===== config.mk =====
export PLATFORM = ihp-sg13g2
export DESIGN_NAME = id_ex_stage_flat
export DESIGN_NICKNAME = d
export VERILOG_FILES = /design/src/rtl/id_ex_stage_pkg.sv /design/src/rtl/id_ex_stage_if.sv /design/src/rtl/id_ex_stage_hazard_detect.sv /design/src/rtl/id_ex_stage.sv /design/src/flat_wrapper.sv
export SDC_FILE = /design/constraint.sdc
export NUM_CORES = 1
export LEC_CHECK = 0
export BUFFER_PORTS_ARGS = -buffer_cell sg13g2_buf_2
export CAP_MARGIN = 30
export CORE_MARGIN = 20
export CORE_UTILIZATION = 48
export CTS_BUF_LIST = sg13g2_buf_4
export DETAILED_ROUTE_END_ITERATION = 7
export PLACE_DENSITY = 0.84
export SLEW_MARGIN = 15
export SYNTH_ARGS = -nofsm -noshare
export SYNTH_HDL_FRONTEND = slang
export SYNTH_SLANG_ARGS = --single-unit

===== constraint.sdc =====
create_clock -name clk -period 1.8 [get_ports clk]
set_input_delay 0.09 -clock clk [delete_from_list [all_inputs] [get_ports clk]]
set_output_delay 0.09 -clock clk [all_outputs]
set_load 0.005 [all_outputs]

===== src/rtl/id_ex_stage_pkg.sv =====
// Shared definitions for the ID->EX stage: ALU encodings, register indices,
// interlock FSM states and the decoded control bundle carried into EX.
package id_ex_stage_pkg;

    localparam logic [2:0] ALU_AND = 3'd0;
    localparam logic [2:0] ALU_OR  = 3'd1;
    localparam logic [2:0] ALU_ADD = 3'd2;
    localparam logic [2:0] ALU_SUB = 3'd6;
    localparam logic [2:0] ALU_SLT = 3'd7;

    localparam logic [4:0] REG_ZERO = 5'd0;

    typedef enum logic {
        ST_RUN   = 1'b0,
        ST_DRAIN = 1'b1
    } state_e;

    typedef struct packed {
        logic       regDst;
        logic       jump;
        logic       jal;
        logic       jumpRegister;
        logic       branch;
        logic       memRead;
        logic       memToReg;
        logic       memWrite;
        logic       aluSrc;
        logic       regWrite;
        logic       syscall;
        logic [2:0] aluOp;
    } ctrl_t;

    // A bubble is simply an all-zero control bundle.
    localparam ctrl_t CTRL_BUBBLE = '0;

endpackage


===== src/rtl/id_ex_stage_if.sv =====
// Decode-side inputs, EX-side registered outputs and the stall back-pressure
// of the ID->EX stage, bundled for connection between decode and EX.
interface id_ex_stage_if #(
    parameter int DATA_W = 32
);
    logic              id_valid;
    logic              id_regDst;
    logic              id_jump;
    logic              id_jal;
    logic              id_jumpRegister;
    logic              id_branch;
    logic              id_memRead;
    logic              id_memToReg;
    logic              id_memWrite;
    logic              id_aluSrc;
    logic              id_regWrite;
    logic              id_syscall;
    logic [2:0]        id_aluOp;
    logic [DATA_W-1:0] id_pc_plus4;
    logic [DATA_W-1:0] id_rs_data;
    logic [DATA_W-1:0] id_rt_data;
    logic [DATA_W-1:0] id_imm;
    logic [4:0]        id_rs;
    logic [4:0]        id_rt;
    logic [4:0]        id_rd;
    logic              flush;

    logic              stall;
    logic              ex_valid;
    logic              ex_regDst;
    logic              ex_jump;
    logic              ex_jal;
    logic              ex_jumpRegister;
    logic              ex_branch;
    logic              ex_memRead;
    logic              ex_memToReg;
    logic              ex_memWrite;
    logic              ex_aluSrc;
    logic              ex_regWrite;
    logic              ex_syscall;
    logic [2:0]        ex_aluOp;
    logic [DATA_W-1:0] ex_pc_plus4;
    logic [DATA_W-1:0] ex_rs_data;
    logic [DATA_W-1:0] ex_rt_data;
    logic [DATA_W-1:0] ex_imm;
    logic [4:0]        ex_rs;
    logic [4:0]        ex_rt;
    logic [4:0]        ex_rd;

    modport master (
        output id_valid, id_regDst, id_jump, id_jal, id_jumpRegister, id_branch,
               id_memRead, id_memToReg, id_memWrite, id_aluSrc, id_regWrite,
               id_syscall, id_aluOp, id_pc_plus4, id_rs_data, id_rt_data, id_imm,
               id_rs, id_rt, id_rd, flush,
        input  stall, ex_valid, ex_regDst, ex_jump, ex_jal, ex_jumpRegister,
               ex_branch, ex_memRead, ex_memToReg, ex_memWrite, ex_aluSrc,
               ex_regWrite, ex_syscall, ex_aluOp, ex_pc_plus4, ex_rs_data,
               ex_rt_data, ex_imm, ex_rs, ex_rt, ex_rd
    );

    modport slave (
        input  id_valid, id_regDst, id_jump, id_jal, id_jumpRegister, id_branch,
               id_memRead, id_memToReg, id_memWrite, id_aluSrc, id_regWrite,
               id_syscall, id_aluOp, id_pc_plus4, id_rs_data, id_rt_data, id_imm,
               id_rs, id_rt, id_rd, flush,
        output stall, ex_valid, ex_regDst, ex_jump, ex_jal, ex_jumpRegister,
               ex_branch, ex_memRead, ex_memToReg, ex_memWrite, ex_aluSrc,
               ex_regWrite, ex_syscall, ex_aluOp, ex_pc_plus4, ex_rs_data,
               ex_rt_data, ex_imm, ex_rs, ex_rt, ex_rd
    );

endinterface


===== src/rtl/id_ex_stage_hazard_detect.sv =====
// Load-use compare: a load in EX whose destination feeds a source of the
// instruction in ID. Writes to the zero register never create a dependency.
module hazard_detect
    import id_ex_stage_pkg::*;
(
    input  logic       ex_valid,
    input  logic       ex_memRead,
    input  logic [4:0] ex_rt,
    input  logic       id_valid,
    input  logic [4:0] id_rs,
    input  logic [4:0] id_rt,
    output logic       lu
);

    assign lu = ex_valid & ex_memRead & (ex_rt != REG_ZERO) & id_valid &
                ((ex_rt == id_rs) | (ex_rt == id_rt));

endmodule


===== src/rtl/id_ex_stage.sv =====
// ID->EX pipeline register with load-use, syscall-drain and flush interlocks.
// stall is combinational so the PC and IF/ID hold in the same cycle.
module id_ex_stage
    import id_ex_stage_pkg::*;
#(
    parameter int DATA_W       = 32,
    parameter int DRAIN_CYCLES = 3
) (
    input  logic         clk,
    input  logic         rst_b,
    id_ex_stage_if.slave bus
);

    localparam int               CNT_W    = (DRAIN_CYCLES > 1) ? $clog2(DRAIN_CYCLES) : 1;
    localparam logic [CNT_W-1:0] CNT_LOAD = CNT_W'(DRAIN_CYCLES - 1);

    generate
        if (DRAIN_CYCLES < 1) begin : g_drain_guard
            $error("id_ex_stage: DRAIN_CYCLES must be at least 1");
        end
    endgenerate

    state_e            state_reg, state_next;
    logic [CNT_W-1:0]  cnt_reg, cnt_next;
    ctrl_t             ex_ctrl_reg;
    ctrl_t             id_ctrl;
    logic              ex_valid_reg;
    logic [DATA_W-1:0] ex_pc_plus4_reg;
    logic [DATA_W-1:0] ex_rs_data_reg;
    logic [DATA_W-1:0] ex_rt_data_reg;
    logic [DATA_W-1:0] ex_imm_reg;
    logic [4:0]        ex_rs_reg;
    logic [4:0]        ex_rt_reg;
    logic [4:0]        ex_rd_reg;
    logic              lu;
    logic              stall_c;
    logic              load_id;

    assign id_ctrl = '{
        regDst:       bus.id_regDst,
        jump:         bus.id_jump,
        jal:          bus.id_jal,
        jumpRegister: bus.id_jumpRegister,
        branch:       bus.id_branch,
        memRead:      bus.id_memRead,
        memToReg:     bus.id_memToReg,
        memWrite:     bus.id_memWrite,
        aluSrc:       bus.id_aluSrc,
        regWrite:     bus.id_regWrite,
        syscall:      bus.id_syscall,
        aluOp:        bus.id_aluOp
    };

    hazard_detect u_hazard (
        .ex_valid   (ex_valid_reg),
        .ex_memRead (ex_ctrl_reg.memRead),
        .ex_rt      (ex_rt_reg),
        .id_valid   (bus.id_valid),
        .id_rs      (bus.id_rs),
        .id_rt      (bus.id_rt),
        .lu         (lu)
    );

    // Interlock priority: flush, then an active drain, then load-use, then advance.
    always_comb begin
        state_next = state_reg;
        cnt_next   = cnt_reg;
        stall_c    = 1'b0;
        load_id    = 1'b0;
        if (bus.flush) begin
            state_next = ST_RUN;
            cnt_next   = '0;
        end else if (state_reg == ST_DRAIN) begin
            if (cnt_reg != '0) begin
                stall_c  = 1'b1;
                cnt_next = cnt_reg - CNT_W'(1);
            end else begin
                load_id    = 1'b1;
                state_next = ST_RUN;
            end
        end else if (lu) begin
            stall_c = 1'b1;
        end else if (bus.id_valid && bus.id_syscall) begin
            stall_c    = 1'b1;
            state_next = ST_DRAIN;
            cnt_next   = CNT_LOAD;
        end else begin
            load_id = 1'b1;
        end
    end

    assign bus.stall = stall_c & rst_b;

    always_ff @(posedge clk or negedge rst_b) begin
        if (!rst_b) begin
            state_reg       <= ST_RUN;
            cnt_reg         <= '0;
            ex_ctrl_reg     <= CTRL_BUBBLE;
            ex_valid_reg    <= 1'b0;
            ex_pc_plus4_reg <= '0;
            ex_rs_data_reg  <= '0;
            ex_rt_data_reg  <= '0;
            ex_imm_reg      <= '0;
            ex_rs_reg       <= '0;
            ex_rt_reg       <= '0;
            ex_rd_reg       <= '0;
        end else begin
            state_reg <= state_next;
            cnt_reg   <= cnt_next;
            if (load_id) begin
                ex_ctrl_reg     <= id_ctrl;
                ex_valid_reg    <= bus.id_valid;
                ex_pc_plus4_reg <= bus.id_pc_plus4;
                ex_rs_data_reg  <= bus.id_rs_data;
                ex_rt_data_reg  <= bus.id_rt_data;
                ex_imm_reg      <= bus.id_imm;
                ex_rs_reg       <= bus.id_rs;
                ex_rt_reg       <= bus.id_rt;
                ex_rd_reg       <= bus.id_rd;
            end else begin
                // Data fields keep their old value under a bubble.
                ex_ctrl_reg  <= CTRL_BUBBLE;
                ex_valid_reg <= 1'b0;
            end
        end
    end

    assign bus.ex_valid        = ex_valid_reg;
    assign bus.ex_regDst       = ex_ctrl_reg.regDst;
    assign bus.ex_jump         = ex_ctrl_reg.jump;
    assign bus.ex_jal          = ex_ctrl_reg.jal;
    assign bus.ex_jumpRegister = ex_ctrl_reg.jumpRegister;
    assign bus.ex_branch       = ex_ctrl_reg.branch;
    assign bus.ex_memRead      = ex_ctrl_reg.memRead;
    assign bus.ex_memToReg     = ex_ctrl_reg.memToReg;
    assign bus.ex_memWrite     = ex_ctrl_reg.memWrite;
    assign bus.ex_aluSrc       = ex_ctrl_reg.aluSrc;
    assign bus.ex_regWrite     = ex_ctrl_reg.regWrite;
    assign bus.ex_syscall      = ex_ctrl_reg.syscall;
    assign bus.ex_aluOp        = ex_ctrl_reg.aluOp;
    assign bus.ex_pc_plus4     = ex_pc_plus4_reg;
    assign bus.ex_rs_data      = ex_rs_data_reg;
    assign bus.ex_rt_data      = ex_rt_data_reg;
    assign bus.ex_imm          = ex_imm_reg;
    assign bus.ex_rs           = ex_rs_reg;
    assign bus.ex_rt           = ex_rt_reg;
    assign bus.ex_rd           = ex_rd_reg;

endmodule


===== src/flat_wrapper.sv =====
// flat-port wrapper written by rule: the top's interface ports become plain ports
module id_ex_stage_flat import id_ex_stage_pkg::*;
#(
    parameter int DATA_W       = 32,
    parameter int DRAIN_CYCLES = 3
)
  (clk, rst_b, bus_id_valid, bus_id_regDst, bus_id_jump, bus_id_jal, bus_id_jumpRegister, bus_id_branch, bus_id_memRead, bus_id_memToReg, bus_id_memWrite, bus_id_aluSrc, bus_id_regWrite, bus_id_syscall, bus_id_aluOp, bus_id_pc_plus4, bus_id_rs_data, bus_id_rt_data, bus_id_imm, bus_id_rs, bus_id_rt, bus_id_rd, bus_flush, bus_stall, bus_ex_valid, bus_ex_regDst, bus_ex_jump, bus_ex_jal, bus_ex_jumpRegister, bus_ex_branch, bus_ex_memRead, bus_ex_memToReg, bus_ex_memWrite, bus_ex_aluSrc, bus_ex_regWrite, bus_ex_syscall, bus_ex_aluOp, bus_ex_pc_plus4, bus_ex_rs_data, bus_ex_rt_data, bus_ex_imm, bus_ex_rs, bus_ex_rt, bus_ex_rd);
  id_ex_stage_if #(.DATA_W(DATA_W)) bus_i ();
  input  logic clk;
  input  logic rst_b;
  input wire logic [$bits(bus_i.id_valid)-1:0] bus_id_valid;
  input wire logic [$bits(bus_i.id_regDst)-1:0] bus_id_regDst;
  input wire logic [$bits(bus_i.id_jump)-1:0] bus_id_jump;
  input wire logic [$bits(bus_i.id_jal)-1:0] bus_id_jal;
  input wire logic [$bits(bus_i.id_jumpRegister)-1:0] bus_id_jumpRegister;
  input wire logic [$bits(bus_i.id_branch)-1:0] bus_id_branch;
  input wire logic [$bits(bus_i.id_memRead)-1:0] bus_id_memRead;
  input wire logic [$bits(bus_i.id_memToReg)-1:0] bus_id_memToReg;
  input wire logic [$bits(bus_i.id_memWrite)-1:0] bus_id_memWrite;
  input wire logic [$bits(bus_i.id_aluSrc)-1:0] bus_id_aluSrc;
  input wire logic [$bits(bus_i.id_regWrite)-1:0] bus_id_regWrite;
  input wire logic [$bits(bus_i.id_syscall)-1:0] bus_id_syscall;
  input wire logic [$bits(bus_i.id_aluOp)-1:0] bus_id_aluOp;
  input wire logic [$bits(bus_i.id_pc_plus4)-1:0] bus_id_pc_plus4;
  input wire logic [$bits(bus_i.id_rs_data)-1:0] bus_id_rs_data;
  input wire logic [$bits(bus_i.id_rt_data)-1:0] bus_id_rt_data;
  input wire logic [$bits(bus_i.id_imm)-1:0] bus_id_imm;
  input wire logic [$bits(bus_i.id_rs)-1:0] bus_id_rs;
  input wire logic [$bits(bus_i.id_rt)-1:0] bus_id_rt;
  input wire logic [$bits(bus_i.id_rd)-1:0] bus_id_rd;
  input wire logic [$bits(bus_i.flush)-1:0] bus_flush;
  output wire logic [$bits(bus_i.stall)-1:0] bus_stall;
  output wire logic [$bits(bus_i.ex_valid)-1:0] bus_ex_valid;
  output wire logic [$bits(bus_i.ex_regDst)-1:0] bus_ex_regDst;
  output wire logic [$bits(bus_i.ex_jump)-1:0] bus_ex_jump;
  output wire logic [$bits(bus_i.ex_jal)-1:0] bus_ex_jal;
  output wire logic [$bits(bus_i.ex_jumpRegister)-1:0] bus_ex_jumpRegister;
  output wire logic [$bits(bus_i.ex_branch)-1:0] bus_ex_branch;
  output wire logic [$bits(bus_i.ex_memRead)-1:0] bus_ex_memRead;
  output wire logic [$bits(bus_i.ex_memToReg)-1:0] bus_ex_memToReg;
  output wire logic [$bits(bus_i.ex_memWrite)-1:0] bus_ex_memWrite;
  output wire logic [$bits(bus_i.ex_aluSrc)-1:0] bus_ex_aluSrc;
  output wire logic [$bits(bus_i.ex_regWrite)-1:0] bus_ex_regWrite;
  output wire logic [$bits(bus_i.ex_syscall)-1:0] bus_ex_syscall;
  output wire logic [$bits(bus_i.ex_aluOp)-1:0] bus_ex_aluOp;
  output wire logic [$bits(bus_i.ex_pc_plus4)-1:0] bus_ex_pc_plus4;
  output wire logic [$bits(bus_i.ex_rs_data)-1:0] bus_ex_rs_data;
  output wire logic [$bits(bus_i.ex_rt_data)-1:0] bus_ex_rt_data;
  output wire logic [$bits(bus_i.ex_imm)-1:0] bus_ex_imm;
  output wire logic [$bits(bus_i.ex_rs)-1:0] bus_ex_rs;
  output wire logic [$bits(bus_i.ex_rt)-1:0] bus_ex_rt;
  output wire logic [$bits(bus_i.ex_rd)-1:0] bus_ex_rd;
  assign bus_i.id_valid = bus_id_valid;
  assign bus_i.id_regDst = bus_id_regDst;
  assign bus_i.id_jump = bus_id_jump;
  assign bus_i.id_jal = bus_id_jal;
  assign bus_i.id_jumpRegister = bus_id_jumpRegister;
  assign bus_i.id_branch = bus_id_branch;
  assign bus_i.id_memRead = bus_id_memRead;
  assign bus_i.id_memToReg = bus_id_memToReg;
  assign bus_i.id_memWrite = bus_id_memWrite;
  assign bus_i.id_aluSrc = bus_id_aluSrc;
  assign bus_i.id_regWrite = bus_id_regWrite;
  assign bus_i.id_syscall = bus_id_syscall;
  assign bus_i.id_aluOp = bus_id_aluOp;
  assign bus_i.id_pc_plus4 = bus_id_pc_plus4;
  assign bus_i.id_rs_data = bus_id_rs_data;
  assign bus_i.id_rt_data = bus_id_rt_data;
  assign bus_i.id_imm = bus_id_imm;
  assign bus_i.id_rs = bus_id_rs;
  assign bus_i.id_rt = bus_id_rt;
  assign bus_i.id_rd = bus_id_rd;
  assign bus_i.flush = bus_flush;
  assign bus_stall = bus_i.stall;
  assign bus_ex_valid = bus_i.ex_valid;
  assign bus_ex_regDst = bus_i.ex_regDst;
  assign bus_ex_jump = bus_i.ex_jump;
  assign bus_ex_jal = bus_i.ex_jal;
  assign bus_ex_jumpRegister = bus_i.ex_jumpRegister;
  assign bus_ex_branch = bus_i.ex_branch;
  assign bus_ex_memRead = bus_i.ex_memRead;
  assign bus_ex_memToReg = bus_i.ex_memToReg;
  assign bus_ex_memWrite = bus_i.ex_memWrite;
  assign bus_ex_aluSrc = bus_i.ex_aluSrc;
  assign bus_ex_regWrite = bus_i.ex_regWrite;
  assign bus_ex_syscall = bus_i.ex_syscall;
  assign bus_ex_aluOp = bus_i.ex_aluOp;
  assign bus_ex_pc_plus4 = bus_i.ex_pc_plus4;
  assign bus_ex_rs_data = bus_i.ex_rs_data;
  assign bus_ex_rt_data = bus_i.ex_rt_data;
  assign bus_ex_imm = bus_i.ex_imm;
  assign bus_ex_rs = bus_i.ex_rs;
  assign bus_ex_rt = bus_i.ex_rt;
  assign bus_ex_rd = bus_i.ex_rd;
  id_ex_stage #(.DATA_W(DATA_W), .DRAIN_CYCLES(DRAIN_CYCLES)) u_core (.clk(clk), .rst_b(rst_b), .bus(bus_i));
endmodule

==> impl_results.md, run 1 <==
- # Max-Cap Violations: 0
- Clock Latency Late Sink: 400 ps
- GRT Overall Usage: 12.5%
- Max VDD drop: 0.00486 V
- Post-CTS resize count: 0
- Routed WL per cell: 38.9 um
- Via density per instance: 5.83
- First-pass GRT wire length: 52.5 mm
- CTS Root Cell: buf_4
- Hold slack: 146 ps
- Data required, critical path: between 2000 and 2500 ps
- Detailed-router iteration count before antenna repair: 4
- Initial antenna violation count: 0
- Placeable Area: 23500 sq um
- Fin util: 76.0%
- Antenna cell count: 0
- Fin crit share: 91.5%
- Post-synthesis sequential area ratio: 67.6%
- Fin worst setup slack: about 150 ps
- TritonCTS clock tree: done
- Die X-Extent: 196 um
- Library cells used by synthesis: 23
- CTS H-tree lvls: 5
- Area growth syn-to-layout: 53.1%
- Fill cell count: 758
- Row cnt: 40
- Syn Area/Cell: 30.6 sq um
- CTS Buf Count: 49
- DR iter-0 viols: between 400 and 500
- Max-slew violation count: 0
- Remaining DRCs: 0
- Synthesized Nets: 542
- Clock buffer depth: 3
- Final Hold Viols: 0
- GPL Wtd Cong: 0.631
- Startpoint Class: flip-flop
- DPL Wire Length: between 20 and 25 mm
- Pleak: 563 nW
- Slew @ Worst Pin: 307 ps
- Worst slew margin: 87.7%
- Share of cells above drive strength 1: 40.9%
- Total number of vias: 5553
- #FFs+latches synth: 161
- Power Total: 0.00960 W
- Vias in the first global route: 5940
- Clk slew on worst S/H paths: 50 ps
- Worst-path maximum fanout: 8
- Tap cell count: 0
- Die height: around 200 um
- Final setup vio count: 0
- Final antenna-violating net count: 0
- Tightest Hold Check Type: in2async
- Setup TNS Final: 0 ps
- Setup repair bufs after CTS: 0
- Total die area: 38400 sq um
- CTS Sinks: 161
- Worst slack, placed: 206 ps
- Final min period: between 1500 and 2000 ps
- I/O Buffers: 319
- Synth warnings: 1
- Starting Density: 49.6%
- Final net count: 1114
- Max-fanout violation count: 1
- Post-Syn Area: 11700 sq um
- Cell count after synthesis: 381
- Largest net degree at the start of global routing: 17
- Final Skew: between 20 and 25 ps
- CP Class: reg2reg
- WL Metal4: ~1.6 mm
- Status: complete, but fails checks
- DRT Metal2 WL: 19.8 mm
- CP arrival: 1920 ps
- WL Metal3: 15.6 mm
- Max Freq: 607 MHz
- Unrepaired setup endpoints after global routing: false
- Total wire length: 37.0 mm
- Crit path capture type: flip-flop
- Grt ovf: 0
- # IOs: 320
- Failing checks: fanout limit
- Power Density: 537 nW/um^2
## metrics by stage
| stage | instances | cell area, sq um |
|---|---|---|
| 6_report | 952 | 17900 |
| 5_1_grt | 952 | 17900 |
| 4_1_cts | 952 | 17900 |
| 3_5_place_dp | 743 | 14600 |
| 3_3_place_gp | 743 | 14600 |
| 2_1_floorplan | 381 | 11700 |
## final cells by class
type                            instances  area [sq um]  area share, %
Clock buffer                           49           711           3.98
Clock inverter                          1          5.44         0.0305
Inverter                                3          16.3         0.0914
Multi-Input combinational cell        200          3210           18.0
Sequential cell                       161          7890           44.1
Timing Repair Buffer                  538          6030           33.8
## synthesized netlist by cell type
| library cell | n | share of area, % |
|---|---|---|
| a22oi_1 | 1 | 0.093 |
| nor3_2 | 2 | 0.28 |
| o21ai_1 | 1 | 0.078 |
| a21o_1 | 2 | 0.22 |
| buf_16 | 7 | 2.7 |
| nand3_1 | 2 | 0.16 |
| nand2_1 | 3 | 0.19 |
| or2_1 | 3 | 0.23 |
| nor2b_1 | 1 | 0.078 |
| inv_1 | 3 | 0.14 |
| and4_1 | 1 | 0.12 |
| nand2b_1 | 2 | 0.16 |
| a221oi_1 | 1 | 0.12 |
| buf_8 | 10 | 2.0 |
| nor2_1 | 3 | 0.19 |
| and2_1 | 15 | 1.2 |
| nor4_2 | 1 | 0.19 |
| mux2_1 | 143 | 22 |
| a21oi_1 | 7 | 0.54 |
| a21oi_2 | 1 | 0.12 |
| dfrbpq_1 | 161 | 68 |
| a21o_2 | 1 | 0.12 |
| xor2_1 | 10 | 1.2 |
## placed cells by master (no fill, tap or decap), types with 2 or more instances in the layout
cell type,count
dfrbpq_1,161
buf_2,329
or2_1,3
nor3_2,2
buf_8,5
nor2_1,3
nand3_1,2
nand2b_1,2
nand2_1,3
and2_1,15
a21o_1,2
dlygate4sd3_1,159
buf_1,44
mux2_1,143
inv_1,4
buf_4,50
xor2_1,10
a21oi_1,7
## final timing paths
| kind | startpoint | depth (start not counted) | end | slack, ps |
|---|---|---|---|---|
| hold reg to reg | u_core.bus.ex_rs_data[26] | 1 | u_core.bus.ex_rs_data[26] | 320 |
| min in group clk | bus_id_aluOp[2] | 3 | u_core.bus.ex_aluOp[2] | 240 |
| setup / recovery | u_core.bus.ex_rt[2] | 7 | u_core.bus.ex_pc_plus4[18] | 150 |
| setup reg to reg | u_core.bus.ex_rt[2] | 7 | u_core.bus.ex_pc_plus4[18] | 150 |
| hold / removal | rst_b | 2 | u_core.bus.ex_rs_data[26] | 150 |
| max in group asynchronous | rst_b | 4 | u_core.bus.ex_imm[16] | 1210 |
## power breakdown
group	total [W]	internal (W)	switching, W
Sequential	0.00585	0.00557	0.000280
Clock	0.00194	0.000997	0.000944
Combinational	0.00181	0.00110	0.000702
Total	0.00960	0.00767	0.00193
## logic make-up after synthesis
kind of cell	Yosys count	synth area share, %
AND/OR/NAND/NOR	33	2.75
AO/OA/AOI/OAI	14	1.31
buffers and inverters	20	4.88
flip-flops	161	67.6
multiplexers	143	22.2
XOR/XNOR	10	1.24
## critical path, stage by stage, from the launching register on
cell,delay [ps]
dfrbpq_1,270
xor2_1,180
nor3_2,60
a221oi_1,180
a21o_2,200
buf_2,160
buf_1,230
mux2_1,240
## per-layer routing
layer / track usage, % / part of all wire (%)
Metal3: 18.6 / 42
Metal5: 0 / 0.0081
Metal2: 32.1 / 54
Metal4: 1.17 / 4.3
## timing repair
item,4_1_cts,5_1_grt
hold endpoints to repair,160,0
endpoints found under the setup margin,0,0
hold buffers,159,0
(Power assumes the default switching activity.)
==> inputs of run 2 (changes only) <==
CELL_PAD_IN_SITES_DETAIL_PLACEMENT = 0   (was default)
CELL_PAD_IN_SITES_GLOBAL_PLACEMENT = 1   (was default)
CORE_UTILIZATION = 40   (was 48)
PLACE_DENSITY = 0.85   (was 0.84)
==> run 2 against run 1 <==
The run still ends with fanout limit unresolved. Die area grew 16%. First-iteration DRC count shrank 48%. Clock skew shrank 11 ps. Count of clock-buffer cells in the layout is the same. Setup slack lost 24 ps.
==> impl_results.md, run 2 (synthesis gave the netlist of run 1 again) <==
- Antenna cell count: 0 (unchanged)
- Power share of the clock group: 19.7% (was 20.2%)
- Total number of vias: 5327 (was 5553)
- CP Class: reg2reg (unchanged)
- Detailed-router iteration count before antenna repair: 4 (unchanged)
- GPL Wtd Cong: 0.615 (was 0.631)
- Commonest non-fill, non-tap cell in the layout: buf_2 (unchanged)
- Max Freq: 598 MHz (was 607 MHz)
- Switching power: 0.00177 W (was 0.00193 W)
- Fin worst setup slack: 128 ps (was 152 ps)
- Data required, critical path: 2060 ps (was 2070 ps)
- Clock Latency Late Sink: 390 ps (was 400 ps)
- Post-CTS resize count: 0 (unchanged)
- Vias in the first global route: 5917 (was 5940)
- Remaining DRCs: 0 (unchanged)
- Most frequent cells in the layout: buf_2, dfrbpq_1, dlygate4sd3_1 (unchanged)
- Placed Instance Area: 14500 sq um (was 14600 sq um)
- Crit path capture type: flip-flop (unchanged)
- CTS Root Cell: buf_4 (unchanged)
- I/O Buffers: 319 (unchanged)
- Final setup vio count: 0 (unchanged)
- Largest net degree at the start of global routing: 17 (unchanged)
- Via density per instance: 5.60 (was 5.83)
- Unrepaired setup endpoints after global routing: false (unchanged)
- Total die area: 44400 sq um (was 38400 sq um)
- CP arrival: 1930 ps (was 1920 ps)
- Worst-path maximum fanout: 8 (unchanged)
- DRT Metal2 WL: 18.5 mm (was 19.8 mm)
- # Max-Cap Violations: 0 (unchanged)
- Final Cell Area: 17800 sq um (was 17900 sq um)
- Tap cell count: 0 (unchanged)
- TritonCTS clock tree: done (unchanged)
- Sw frac: 18.8% (was 20.1%)
- Flop pwr share: 61.8% (was 60.9%)
- Combinational power share: 18.5% (was 18.8%)
- WL Metal3: 14.3 mm (was 15.6 mm)
- CTS Buf Count: 49 (unchanged)
- Area of the multi-input gates: 3210 sq um (unchanged)
- CTS Sinks: 161 (unchanged)
- Tightest Hold Check Type: in2reg (was in2async)
- Power Density: 529 nW/um^2 (was 537 nW/um^2)
- Setup TNS Final: 0 ps (unchanged)
- Fin crit share: 92.9% (was 91.5%)
- Max VDD drop: 0.00456 V (was 0.00486 V)
- Die X-Extent: 211 um (was 196 um)
- Max-fanout violation count: 1 (unchanged)
- Final Hold Viols: 0 (unchanged)
- Setup repair bufs after CTS: 0 (unchanged)
- Worst slack, placed: 147 ps (was 206 ps)
- Worst slew margin: 87.9% (was 87.7%)
- Final Skew: 10.7 ps (was 21.5 ps)
- Register area: 7890 sq um (unchanged)
- Final min period: 1670 ps (was 1650 ps)
- Share of cells above drive strength 1: 40.8% (was 40.9%)
- Starting Density: 41.2% (was 49.6%)
- Total wire length: 33.8 mm (was 37.0 mm)
- DPL Wire Length: 23.5 mm (was 23.9 mm)
- Clk slew on worst S/H paths: 40 ps (was 50 ps)
- First-pass GRT wire length: 48.8 mm (was 52.5 mm)
- WL Metal4: 990 um (was 1.58 mm)
- # hold bufs at CTS: 159 (unchanged)
- # IOs: 320 (unchanged)
- Final antenna-violating net count: 0 (unchanged)
- Final net count: 1113 (was 1114)
- Max-slew violation count: 0 (unchanged)
- Fill cell count: 1205 (was 758)
- Clock buffer depth: 3 (unchanged)
- Placeable Area: 28300 sq um (was 23500 sq um)
- DR iter-0 viols: 240 (was 465)
- P_int: 0.00765 W (was 0.00767 W)
- Failing checks: fanout limit (unchanged)
- CTS H-tree lvls: 5 (unchanged)
- Pleak: 854 nW (was 563 nW)
- Routed WL per cell: 35.6 um (was 38.9 um)
- Grt ovf: 0 (unchanged)
- Status: complete, but fails checks (unchanged)
- Fin util: 62.9% (was 76.0%)
- Initial antenna violation count: 0 (unchanged)
- Die height: 211 um (was 196 um)
- Startpoint Class: flip-flop (unchanged)
- Slew @ Worst Pin: 303 ps (was 307 ps)
- GRT Overall Usage: 9.95% (was 12.5%)
- Row cnt: 44 (was 40)
- Area growth syn-to-layout: 52.7% (was 53.1%)
## run 2: path summary, 6_finish.rpt
check / start / end / slack [ps] / depth (start not counted)
setup / recovery: u_core.bus.ex_rt[1] / u_core.bus.ex_rs_data[7] / 130 / 7
hold / removal: bus_id_jumpRegister / u_core.bus.ex_jumpRegister / 230 / 3
setup reg to reg: u_core.bus.ex_rt[1] / u_core.bus.ex_rs_data[7] / 130 / 7
hold reg to reg: u_core.bus.ex_rs_data[8] / u_core.bus.ex_rs_data[8] / 320 / 1
max in group asynchronous: rst_b / u_core.bus.ex_rt_data[7] / 740 / 5
min in group asynchronous: rst_b / u_core.bus.ex_memWrite / 350 / 2
## run 2: per-stage QoR
step / instances / hold WS (ps) / power [W]
6_report: 951 / 234 / 0.00943
5_1_grt: 951 / 183 / 0.00978
4_1_cts: 950 / -42.3 / 0.00941
3_5_place_dp: 741 / 242 / 0.00735
3_3_place_gp: 741 / 241 / 0.00730
2_1_floorplan: 381 / 177 / 0.00658
## run 2: cell type report
type	instances	area share (%)
clock buffer	49	3.99
clock inverter	1	0.0305
inverter	3	0.0916
multi-input combinational	200	18.0
sequential	161	44.3
timing repair buffer	537	33.6
## run 2: metal layers
metal	vias to the layer above	share of wire, %	global-route usage (%)
Metal3	126	42	14.8
Metal1	2617	-	-
Metal5	-	0	0
Metal2	2584	55	25.8
Metal4	0	2.9	0.487
## run 2: power groups by stage
stage	Clock [W]	Sequential, W	Combinational, W
3_3_place_gp	0	0.00584	0.00146
6_report	0.00186	0.00582	0.00174
5_1_grt	0.00206	0.00586	0.00186
3_5_place_dp	0	0.00585	0.00150
4_1_cts	0.00189	0.00581	0.00171
2_1_floorplan	0	0.00581	0.000772
## run 2: critical path, stage by stage (launching register included)
cell and delay (ps):
dfrbpq_1 240, nor4_2 180, a21oi_2 110, o21ai_1 150, a21o_2 220, buf_1 180, buf_1 250, mux2_1 220
==> inputs of run 3 (changes only) <==
RECOVER_POWER = 100   (was default)
==> run 3 against run 2 <==
The flow still finishes with violations (fanout limit). Largest power group unchanged. Sequential share of layout area rose by 0.82 points. Clock power barely moved. Sequential cell count did not move.
==> impl_results.md, run 3 (synthesis gave the netlist of run 1 again) <==
- Placeable Area: 28300 sq um (unchanged)
- Setup repair bufs after CTS: 0 (unchanged)
- Area growth syn-to-layout: 49.9% (was 52.7%)
- Worst slew margin: 88.5% (was 87.9%)
- Final antenna-violating net count: 0 (unchanged)
- Setup TNS Final: 0 ps (unchanged)
- Worst-path maximum fanout: 8 (unchanged)
- Unrepaired setup endpoints after global routing: false (unchanged)
- Pleak: 848 nW (was 854 nW)
- Antenna cell count: 0 (unchanged)
- Starting Density: 41.2% (unchanged)
- Via density per instance: 5.59 (was 5.60)
- Status: complete, but fails checks (unchanged)
- Max Freq: 602 MHz (was 598 MHz)
- GPL Wtd Cong: 0.615 (unchanged)
- Clock Latency Late Sink: 390 ps (about the same)
- Max VDD drop: 0.00550 V (was 0.00456 V)
- CTS Root Cell: buf_4 (unchanged)
- Total wire length: 33.7 mm (was 33.8 mm)
- GRT Overall Usage: 9.95% (unchanged)
- Row cnt: 44 (unchanged)
- Share of cells above drive strength 1: 22.6% (was 40.8%)
- Commonest non-fill, non-tap cell in the layout: buf_1 (was buf_2)
- CTS H-tree lvls: 5 (unchanged)
- DR iter-0 viols: 254 (was 240)
- CTS Buf Count: 49 (unchanged)
- First-pass GRT wire length: 48.8 mm (unchanged)
- Data required, critical path: 2060 ps (about the same)
- Final min period: 1660 ps (was 1670 ps)
- Slew @ Worst Pin: 289 ps (was 303 ps)
- Largest net degree at the start of global routing: 17 (unchanged)
- Startpoint Class: flip-flop (unchanged)
- DPL Wire Length: 23.5 mm (unchanged)
- Most frequent cells in the layout: buf_1, dfrbpq_1, dlygate4sd3_1, buf_2, mux2_1 (was buf_2, dfrbpq_1, dlygate4sd3_1)
- CP arrival: 1920 ps (was 1930 ps)
- Clock buffer depth: 3 (unchanged)
- Max-slew violation count: 0 (unchanged)
- # Max-Cap Violations: 0 (unchanged)
- Crit path capture type: flip-flop (unchanged)
- # IOs: 320 (unchanged)
- Max-fanout violation count: 1 (unchanged)
- Tightest Hold Check Type: in2reg (unchanged)
- Initial antenna violation count: 0 (unchanged)
- Total number of vias: 5319 (was 5327)
- DRT Metal2 WL: 18.2 mm (was 18.5 mm)
- Final Skew: 10.9 ps (was 10.7 ps)
- Failing checks: fanout limit (unchanged)
- Die X-Extent: 211 um (unchanged)
- Hold slack: 235 ps (was 234 ps)
- WL Metal3: 14.3 mm (about the same)
- Routed WL per cell: 35.4 um (was 35.6 um)
- Clk slew on worst S/H paths: 40 ps (about the same)
- Final Hold Viols: 0 (unchanged)
- Tap cell count: 0 (unchanged)
- I/O Buffers: 319 (unchanged)
- CTS Sinks: 161 (unchanged)
- Grt ovf: 0 (unchanged)
- WL Metal4: 1.12 mm (was 990 um)
- Vias in the first global route: 5917 (unchanged)
- Total die area: 44400 sq um (unchanged)
- Fill cell count: 1313 (was 1205)
- Final setup vio count: 0 (unchanged)
- Detailed-router iteration count before antenna repair: 4 (unchanged)
- Register area: 7890 sq um (unchanged)
- TritonCTS clock tree: done (unchanged)
- Area of the multi-input gates: 3210 sq um (about the same)
- Power Density: 530 nW/um^2 (was 529 nW/um^2)
- Die height: 211 um (unchanged)
- Final net count: 1113 (unchanged)
- CP Class: reg2reg (unchanged)
- Fin crit share: 92.3% (was 92.9%)
- Remaining DRCs: 0 (unchanged)
## run 3: changes by cell type in the layout (fill, tap and decap cells not counted)
cell,delta
nor3_2,-1
nor3_1,+1
buf_1,+172
buf_2,-171
buf_4,-1
## run 3: through the flow
step | utilization (%) | cells | worst slack [ps] | total power (W) | cell area [sq um]
floorplan | - | 381 | 542 | 0.00658 | 11700
global placement | 51.1 | 741 | 245 | 0.00730 | 14500
detailed placement | 51.1 | 741 | 147 | 0.00735 | 14500
CTS | 62.8 | 950 | 132 | 0.00941 | 17800
global route | 61.7 | 951 | 12.6 | 0.00964 | 17500
finish | 61.7 | 951 | 139 | 0.00927 | 17500
## run 3: cell type report
class	instances	share of cell area (%)
sequential	161	45.1
timing repair buffer	537	32.4
multi-input combinational	200	18.3
clock buffer	49	4.06
inverter	3	0.0933
clock inverter	1	0.0311
## run 3: path summary, 6_finish.rpt
path / start / endpoint / slack, ps / depth (start not counted)
max in group asynchronous: rst_b / u_core.bus.ex_rt_data[7] / 580 / 5
worst max register to register: u_core.bus.ex_rt[1] / u_core.bus.ex_rs_data[7] / 140 / 7
worst min-delay path: bus_id_jal / u_core.bus.ex_jal / 230 / 3
worst max-delay path: u_core.bus.ex_rt[1] / u_core.bus.ex_rs_data[7] / 140 / 7
min in group asynchronous: rst_b / u_core.bus.ex_memWrite / 440 / 2
worst min register to register: u_core.bus.ex_pc_plus4[22] / u_core.bus.ex_pc_plus4[22] / 320 / 1
## run 3: worst max-delay path, stage by stage, from the launching register on
cell and delay, ps:
dfrbpq_1 240, nor4_2 180, a21oi_2 110, o21ai_1 150
a21o_2 220, buf_1 180, buf_1 240, mux2_1 220
## run 3: metal layers
metal / vias to the layer above / track usage, % / part of all wire (%)
Metal4: 0 / 0.487 / 3.3
Metal3: 121 / 14.8 / 43
Metal2: 2580 / 25.8 / 54
Metal1: 2618 / - / -
Metal5: - / 0 / 0
## run 3: power by group
group	switching, W	total, W	internal, W
clock	0.000855	0.00185	0.000995
combinational	0.000647	0.00160	0.000953
sequential	0.000246	0.00582	0.00557
## run 3: repair_timing
| item | in CTS | in global routing |
|---|---|---|
| hold buffers | 159 | 1 |
| resized for setup | 0 | 0 |
| endpoints found under the hold margin | 163 | 3 |
